File: src/rtl/mips_dmem_bridge.sv
// Bridges the processor's single-cycle load/store port to a valid/ready data memory, with sized, extended accesses and a watchdog.
// Latency: a zero-wait store takes 2 stalled cycles then DONE; a zero-wait load takes 3 stalled cycles then DONE.
// Backpressure: m_* stay stable in REQ until m_ready; stall holds the processor until DONE; the watchdog aborts after MAX_WAIT cycles.
module mips_dmem_bridge #(
    parameter int ADDR_W     = 32,
    parameter bit BIG_ENDIAN = 1'b1,
    parameter int MAX_WAIT   = 255
) (
    input  logic              clock,
    input  logic              reset,
    input  logic              mem_rd,
    input  logic              mem_wrt,
    input  logic [ADDR_W-1:0] addr,
    input  logic [1:0]        size,
    input  logic              sign_ext,
    input  logic [31:0]       din,
    output logic [31:0]       dout,
    output logic              stall,
    output logic              misalign,
    output logic              timeout,
    output logic              m_req,
    output logic              m_we,
    output logic [3:0]        m_be,
    output logic [ADDR_W-1:0] m_addr,
    output logic [31:0]       m_wdata,
    input  logic              m_ready,
    input  logic              m_rvalid,
    input  logic [31:0]       m_rdata
);
    typedef enum logic [1:0] {IDLE, REQ, WAIT_R, DONE} state_t;

    localparam logic [15:0] WAIT_LAST = 16'(MAX_WAIT - 1);
    localparam logic [1:0]  SZ_BYTE   = 2'b00;
    localparam logic [1:0]  SZ_HALF   = 2'b01;

    state_t      state, state_nxt;
    logic [15:0] wait_cnt;
    logic        req_any, aligned, start, wd_expire, leave_req;
    logic [3:0]  be_calc;
    logic [4:0]  shift_calc, shift_q;
    logic [31:0] wdata_calc, rd_lane, rd_ext;
    logic [1:0]  size_q;
    logic        sext_q, we_q;

    assign req_any = mem_rd | mem_wrt;

    // Reserved size 2'b11 falls into the word arm everywhere.
    always_comb begin
        case (size)
            SZ_BYTE: aligned = 1'b1;
            SZ_HALF: aligned = ~addr[0];
            default: aligned = (addr[1:0] == 2'b00);
        endcase
    end

    // shift_calc is the right-shift that brings the addressed lane down to bit 0 on a read.
    always_comb begin
        be_calc    = 4'b1111;
        shift_calc = 5'd0;
        wdata_calc = din;
        case (size)
            SZ_BYTE: begin
                wdata_calc = {4{din[7:0]}};
                if (BIG_ENDIAN) begin
                    be_calc    = 4'b1000 >> addr[1:0];
                    shift_calc = 5'd24 - {addr[1:0], 3'b000};
                end else begin
                    be_calc    = 4'b0001 << addr[1:0];
                    shift_calc = {addr[1:0], 3'b000};
                end
            end
            SZ_HALF: begin
                wdata_calc = {2{din[15:0]}};
                if (BIG_ENDIAN) begin
                    be_calc    = addr[1] ? 4'b0011 : 4'b1100;
                    shift_calc = addr[1] ? 5'd0 : 5'd16;
                end else begin
                    be_calc    = addr[1] ? 4'b1100 : 4'b0011;
                    shift_calc = addr[1] ? 5'd16 : 5'd0;
                end
            end
            default: ;
        endcase
    end

    assign start = (state == IDLE) & req_any & aligned;

    // A handshake completing in the last allowed cycle wins over the watchdog.
    assign wd_expire = (wait_cnt == WAIT_LAST) &
                       (((state == REQ) & ~m_ready) | ((state == WAIT_R) & ~m_rvalid));
    assign leave_req = (state == REQ) & (m_ready | wd_expire);

    always_ff @(posedge clock or negedge reset) begin
        if (!reset) state <= IDLE;
        else        state <= state_nxt;
    end

    always_comb begin
        state_nxt = state;
        case (state)
            IDLE:    if (start) state_nxt = REQ;
            REQ:     if (m_ready) state_nxt = we_q ? DONE : WAIT_R;
                     else if (wd_expire) state_nxt = DONE;
            WAIT_R:  if (m_rvalid || wd_expire) state_nxt = DONE;
            DONE:    state_nxt = IDLE;
            default: state_nxt = IDLE;
        endcase
    end

    // DONE releases the processor even though its request is still asserted.
    always_comb begin
        stall    = req_any & aligned & (state != DONE);
        misalign = (state == IDLE) & req_any & ~aligned;
        timeout  = wd_expire;
    end

    always_ff @(posedge clock or negedge reset) begin
        if (!reset) begin
            wait_cnt <= '0;
            m_req    <= 1'b0;
            m_we     <= 1'b0;
            m_be     <= 4'b0000;
            m_addr   <= '0;
            m_wdata  <= '0;
            size_q   <= 2'b00;
            shift_q  <= 5'd0;
            sext_q   <= 1'b0;
            we_q     <= 1'b0;
        end else if (start) begin
            wait_cnt <= '0;
            m_req    <= 1'b1;
            m_we     <= mem_wrt;
            m_be     <= be_calc;
            m_addr   <= {addr[ADDR_W-1:2], 2'b00};
            m_wdata  <= wdata_calc;
            size_q   <= size;
            shift_q  <= shift_calc;
            sext_q   <= sign_ext;
            we_q     <= mem_wrt;
        end else begin
            if (state == REQ || state == WAIT_R) wait_cnt <= wait_cnt + 16'd1;
            if (leave_req) begin
                m_req <= 1'b0;
                m_we  <= 1'b0;
                m_be  <= 4'b0000;
            end
        end
    end

    always_comb begin
        rd_lane = m_rdata >> shift_q;
        case (size_q)
            SZ_BYTE: rd_ext = {{24{sext_q & rd_lane[7]}}, rd_lane[7:0]};
            SZ_HALF: rd_ext = {{16{sext_q & rd_lane[15]}}, rd_lane[15:0]};
            default: rd_ext = rd_lane;
        endcase
    end

    always_ff @(posedge clock or negedge reset) begin
        if (!reset)                          dout <= '0;
        else if (wd_expire)                  dout <= '0;
        else if (state == WAIT_R && m_rvalid) dout <= rd_ext;
    end
endmodule

File: config.mk
export PLATFORM = asap7
export DESIGN_NAME = mips_dmem_bridge
export DESIGN_NICKNAME = d
export VERILOG_FILES = /design/src/rtl/mips_dmem_bridge.sv
export SDC_FILE = /design/constraint.sdc
export NUM_CORES = 1
export LEC_CHECK = 0
export BUFFER_PORTS_ARGS = -buffer_cell BUFx2_ASAP7_75t_R
export CAP_MARGIN = 15
export CELL_PAD_IN_SITES_DETAIL_PLACEMENT = 0
export CELL_PAD_IN_SITES_GLOBAL_PLACEMENT = 2
export CORE_MARGIN = 2
export CORE_UTILIZATION = 31
export CORNER = TC
export DETAILED_ROUTE_END_ITERATION = 6
export GPL_ROUTABILITY_DRIVEN = 1
export PLACE_DENSITY = 0.84
export SLEW_MARGIN = 20
export SYNTH_ARGS = -nofsm -noshare
export SYNTH_HDL_FRONTEND = slang
export SYNTH_SLANG_ARGS = --single-unit
export TNS_END_PERCENT = 30
File: constraint.sdc
# times in ps, capacitances in fF
create_clock -name clock -period 300 [get_ports clock]
set_clock_uncertainty 15 [all_clocks]
set_input_delay 15 -clock clock [delete_from_list [all_inputs] [get_ports clock]]
set_output_delay 15 -clock clock [all_outputs]
set_load 2 [all_outputs]
==> results of run 1 <==
## cell type report
cell class / instances / area (um^2)
fillers: 1616 / 162.3
flip-flops and latches: 124 / 47.01
multi-input cells: 420 / 43.42
repair buffers: 526 / 39.92
tie cells: 126 / 5.511
inverters: 121 / 5.307
well taps: 130 / 3.791
clock buffers: 19 / 3.747
clock inverters: 13 / 1.735
## layer usage
| layer | global-route usage (%) | routed length, um |
|---|---|---|
| M5 | 1.951 | 111 |
| M6 | 0 | 0 |
| M2 | 16.00 | 1147 |
| M4 | 3.585 | 354 |
| M7 | 0 | 0 |
| M3 | 15.18 | 1496 |
## critical path: stages, from the launching register on
cell         delay [ps]
DFFASRHQNx1          65
OR3x1                37
BUFx3                22
NOR2x1                9
AND4x1               33
INVx1                13
AOI21x1              14
BUFx3                21
## power groups by stage
stage                     sequential (mW)  combinational (mW)  clock, mW
after detailed placement            0.839                1.29          0
final                               0.830                1.38      0.524
after global placement              0.837                1.29          0
after floorplan                     0.833               0.894          0
after global routing                0.840                1.45      0.546
after CTS                           0.830                1.38      0.530
## Yosys cell counts
master / instances / share of area [%]
AND2x2: 79 / 7.0
XNOR2x1: 2 / 0.35
AOI21x1: 14 / 1.6
AO211x2: 9 / 2.1
AO31x2: 8 / 1.9
AOI211x1: 2 / 0.35
OA211x2: 32 / 3.8
OR4x1: 3 / 0.31
AO21x2: 1 / 0.10
XOR2x2: 3 / 0.48
BUFx3: 8 / 0.70
AO221x1: 7 / 1.0
TIELOx1: 1 / 0.044
BUFx6f: 4 / 0.59
OA22x2: 1 / 0.15
NOR3x1: 3 / 0.48
NOR2x1: 8 / 0.70
OR2x2: 23 / 2.0
TIEHIx1: 1 / 0.044
OAI21x1: 5 / 0.59
AO22x2: 9 / 1.3
OA21x2: 9 / 0.92
BUFx4f: 2 / 0.23
AND4x1: 3 / 0.31
INVx1: 121 / 5.3
DFFASRHQNx1: 124 / 47
NAND3x1: 2 / 0.32
AO21x1: 109 / 9.6
XNOR2x2: 1 / 0.16
NAND2x1: 20 / 1.8
BUFx2: 29 / 2.1
AO22x1: 8 / 1.1
AO32x1: 2 / 0.23
AND3x1: 46 / 4.0
OR3x1: 11 / 0.97
## registers in the layout, indices dropped and copies added (netlist names)
register	count
dout	32
m_wdata	32
m_addr	30
wait_cnt	16
m_be	4
shift_q	2
size_q	2
state	2
m_req	1
m_we	1
sext_q	1
we_q	1
## worst min path at each step
stage,depth (start not counted),to
2_1_floorplan,0,dout[0]
6_report,6,m_wdata[9]
3_5_place_dp,1,dout[11]
4_1_cts,5,m_addr[10]
5_1_grt,6,m_addr[3]
3_3_place_gp,1,dout[11]
## logic make-up after synthesis
logic type / count (synthesis) / synth area share, %
AOI/OAI and AO/OA: 216 / 24.74
and+or+nand+nor: 198 / 17.89
buffers and inverters: 164 / 8.980
DFF: 124 / 47.31
xor gates and xnor gates: 6 / 0.9978
other: 2 / 0.08804
## placed cells by master (no fill, tap or decap), types with 17 or more instances in the layout
master	n
AND2x2	78
AND3x1	46
AO21x1	109
BUFx10	17
BUFx2	474
BUFx3	38
DFFASRHQNx1	124
INVx1	120
NAND2x1	20
OA211x2	32
OR2x2	23
TIEHIx1	124
## timing repair
action	4_1_cts	5_1_grt
gates resized for setup	4	2
hold endpoints to repair	231	30
setup buffers	3	1
setup endpoints to repair	2	15
pin swaps	4	2
hold buffers	242	28
==> flow_metrics.tcl, run 1 <==
set metrics [dict create \
    status "finished with violations" \
    violations "setup timing" \
    ys_seq_area_share_pct 47.31 \
    die_y_um 21.90 \
    ant_nets 0 \
    ys_warn_count 1 \
    r2r_start "state[0]" \
    dieWidth_um 21.90 \
    endpoint "timeout" \
    initial_core_util_pct 31.77 \
    cts_root_buffer "BUFx4" \
    wire_per_inst_um 2.102 \
    routabilityCongestion 0.5787 \
    seq_power_share_pct 30.4 \
    critPathMaxFanout 2 \
    power.density_nw_per_um2 18180 \
    drive_gt1_share_pct 54.48 \
    placedCellCount 1173 \
    grt_usage_pct 7.526 \
    placedInstanceArea_um2 124.7 \
    power.total_mw 2.734 \
    final_area_um2 150.4 \
    drt-initial-drc-count 162 \
    cts_tree "done" \
    areaGrowthSynthToFinish_pct 51.40 \
    fin_cells 1479 \
    cp.arrival_ps 297 \
    rsz0062_at_grt "true" \
    clock-sinks 124 \
    core_area_um2 312.7 \
    syn_inst 710 \
    pwr-share-comb_pct 50.4 \
    io_pins 210 \
    max_slew_margin_pct 58.24 \
    hold_viol 0 \
    clk_pin_slew_worst_paths_ps 18 \
    worst-r2r-cell-count 6 \
    wirelength_um 3109 \
    whs_ps 2.424 \
    end_kind "output port" \
    avgSynthCellArea_um2 0.1399 \
    diodes 0 \
    internal_power_mw 1.724 \
    critPathRequiredTime_ps 270 \
    finalSetupViolCount 2 \
    finalSetupTns_ps -29.64 \
    overflow 0 \
    drc 0 \
    grt_max_degree 56 \
    crit_path_start_kind "flop" \
    hpwl_um 2175 \
    syn-cell-area_um2 99.36 \
    cts_buffers 17 \
    layout_setup_ws_ps -27.01 \
    period_needed_ps 327.0 \
    dieArea_um2 479.7 \
    drv_cap 0 \
    min_from "din[1]" \
    ys_ff_latch 124 \
    viasPerCell 6.177 \
    rows 65 \
    grt_pass1_vias 8361 \
    finalMaxSlewViolations 0 \
    synth.distinct_cells 35 \
    switching_share_pct 36.95 \
    r2r_slack_ps 2 \
    max_freq_ghz 3.058 \
    place_worst_setup_slack_ps 10.10 \
    firstDrtPassIters 4 \
    nets 1441 \
    p_clk_share_pct 19.2 \
    max-clock-path-buffers 2 \
    post-route-period-util_pct 109.0 \
    r2r_end "m_wdata[18]" \
    io_buffers 207 \
    crit_start "wait_cnt[3]" \
    ir_worst_vdd_mv 4.532 \
    clock_latency_ps 84 \
    switchingPower_mw 1.010 \
    min_path_type "in -> reg" \
    vias 9136 \
    worst-setup-path-type "reg -> out" \
    final_core_util_pct 48.10 \
    worst_pin_slew_ps 133.6 \
    htree_levels 4 \
    grt_pass1_wl_um 4599 \
    power.leakage_nw 116.1 \
]
Note: power is estimated with default switching activity, not from simulation.
==> run 2: changes to the inputs <==
--- a/config.mk
+++ b/config.mk
@@ -6,7 +6,7 @@
 export NUM_CORES = 1
 export LEC_CHECK = 0
 export BUFFER_PORTS_ARGS = -buffer_cell BUFx2_ASAP7_75t_R
-export CAP_MARGIN = 15
+export CAP_MARGIN = 20
 export CELL_PAD_IN_SITES_DETAIL_PLACEMENT = 0
 export CELL_PAD_IN_SITES_GLOBAL_PLACEMENT = 2
 export CORE_MARGIN = 2
@@ -14,7 +14,7 @@
 export CORNER = TC
 export DETAILED_ROUTE_END_ITERATION = 6
 export GPL_ROUTABILITY_DRIVEN = 1
-export PLACE_DENSITY = 0.84
+export PLACE_DENSITY = 0.74
 export SLEW_MARGIN = 20
 export SYNTH_ARGS = -nofsm -noshare
 export SYNTH_HDL_FRONTEND = slang
==> run 2 against run 1 <==
Against the previous run: the run still ends with setup timing unresolved; wire length increased by 1.0%; sequential power barely moved; worst setup slack better by 4.0 ps; die area unchanged; utilization increased by 0.38 points; clock power is essentially flat; maximum frequency rose by 1.2%; global-route usage is 0.17 points higher; count of clock-buffer cells in the layout rose by 5; power increased by 0.49%; combinational power about the same; critical path depth is the same.
==> flow_metrics.tcl, run 2 (synthesized netlist as in run 1, its figures left out) <==
set metrics [dict create \
    status "finished with violations" \
    violations "setup timing" \
    grt_pass1_wl_um 4658 \
    grt_max_degree 53 \
    power.density_nw_per_um2 18120 \
    max-clock-path-buffers 2 \
    rsz0062_at_grt "true" \
    internal_power_mw 1.771 \
    crit_path_start_kind "flop" \
    worst-setup-path-type "reg -> out" \
    cp.arrival_ps 293 \
    finalMaxSlewViolations 0 \
    cts_root_buffer "BUFx4" \
    viasPerCell 6.013 \
    power.total_mw 2.748 \
    clock-sinks 124 \
    switching_share_pct 35.53 \
    clock_latency_ps 84 \
    drive_gt1_share_pct 55.16 \
    finalSetupViolCount 2 \
    top_regs "dout x32, m_wdata x32, m_addr x30" \
    die_y_um 21.90 \
    ant_nets 0 \
    cts_buffers 17 \
    core_area_um2 312.7 \
    clk_pin_slew_worst_paths_ps 15 \
    diodes 0 \
    r2r_start "state[0]" \
    routabilityCongestion 0.5523 \
    max_freq_ghz 3.096 \
    drc 0 \
    end_kind "output port" \
    vias 9001 \
    m3_usage_pct 15.61 \
    finalSetupTns_ps -23.33 \
    crit_start "wait_cnt[2]" \
    drv_cap 0 \
    areaGrowthSynthToFinish_pct 52.59 \
    critPathRequiredTime_ps 270 \
    busiest_layer "M2" \
    io_pins 210 \
    power.leakage_nw 118.5 \
    htree_levels 4 \
    wirelength_um 3140 \
    cts_tree "done" \
    dieArea_um2 479.7 \
    firstDrtPassIters 4 \
    switchingPower_mw 0.9762 \
    p_clk_share_pct 19.2 \
    post-route-period-util_pct 107.7 \
    pwr-share-comb_pct 50.6 \
    final_area_um2 151.6 \
    critPathMaxFanout 2 \
    drt-initial-drc-count 152 \
    layout_common_cells "BUFx2 (493), DFFASRHQNx1 (124), TIEHIx1 (124)" \
    ir_worst_vdd_mv 4.728 \
    dieWidth_um 21.90 \
    grt.m2_usage_pct 16.39 \
    nets 1459 \
    hpwl_um 2233 \
    initial_core_util_pct 31.77 \
    io_buffers 207 \
    overflow 0 \
    rows 65 \
    layout_commonest_cell "BUFx2" \
    min_path_type "in -> async" \
    seq_power_share_pct 30.2 \
    hold_viol 0 \
    grt_pass1_vias 8295 \
    wire_per_inst_um 2.098 \
    period_needed_ps 323.0 \
    m4_usage_pct 3.095 \
    worst_pin_slew_ps 167.5 \
    max_slew_margin_pct 47.66 \
    grt_usage_pct 7.691 \
    placedInstanceArea_um2 124.5 \
    layout_setup_ws_ps -23.02 \
]
-- run 2: cell count changes in the layout (fill, tap and decap cells not counted) --
cell,change
OR4x1,-1
BUFx10,+4
INVx3,+4
BUFx12f,+1
BUFx2,+19
INVx5,-1
CKINVDCx6p67,-1
BUFx6f,-2
OR4x2,+1
CKINVDCx5p33,-1
BUFx3,+1
INVx4,-3
INVx6,-3
-- run 2: stage by stage --
| step | setup WS (ps) | util (%) | instances | hold slack (ps) |
|---|---|---|---|---|
| after detailed placement | 11.98 | 39.82 | 1171 | 19.54 |
| after global routing | -36.89 | 48.48 | 1497 | 0.07473 |
| final | -23.02 | 48.48 | 1497 | 0.7306 |
| after CTS | -36.23 | 47.29 | 1450 | -31.22 |
| after floorplan | 1.152 | - | 834 | -21.16 |
| after global placement | 13.52 | 39.82 | 1171 | 19.89 |
-- run 2: final timing paths --
path / end / slack [ps] / cells past startpoint
worst max-delay path: timeout / -23 / 7
worst min-delay path: m_addr[8] / 0.7 / 5
max in group asynchronous: dout[16] / 214 / 6
worst max register to register: m_wdata[23] / 5 / 6
min in group clock: m_addr[5] / 4 / 6
worst min register to register: m_wdata[15] / 44 / 1
-- run 2: layout make-up --
type | count | area [um^2]
well taps | 130 | 3.791
inverters | 121 | 5.307
multi-input cells | 420 | 43.43
fillers | 1711 | 161.1
clock buffers | 24 | 4.505
repair buffers | 544 | 41.42
flip-flops and latches | 124 | 47.01
tie cells | 126 | 5.511
clock inverters | 8 | 0.6415
-- run 2: worst max-delay path, cell delays in order (launching register included) --
cell         delay [ps]
DFFASRHQNx1          61
OR3x1                37
BUFx3                22
NOR2x1                9
AND4x1               33
INVx1                13
AOI21x1              14
BUFx3                21
-- run 2: layer usage --
metal  up-vias  part of all wire, %  routed length (um)
M1        3512                    -                   -
M2        4892                   38                1195
M3         464                   48                1519
M4         133                  8.8                 276
M5           0                  4.7                 148
M6           0                    0                   0
M7           -                    0                   0
-- run 2: power by group through the flow --
stage	Clock (mW)	Combinational, mW	Sequential (mW)
after global routing	0.552	1.47	0.840
after floorplan	0	0.894	0.833
after detailed placement	0	1.28	0.841
after CTS	0.537	1.38	0.832
final	0.527	1.39	0.831
after global placement	0	1.28	0.840
-- run 2: timing repair --
action | CTS | global route
setup buffers | 4 | 3
endpoints found under the hold margin | 208 | 39
pin swaps | 4 | 3
setup endpoints to repair | 2 | 24
hold buffers | 243 | 44
resized for setup | 5 | 6
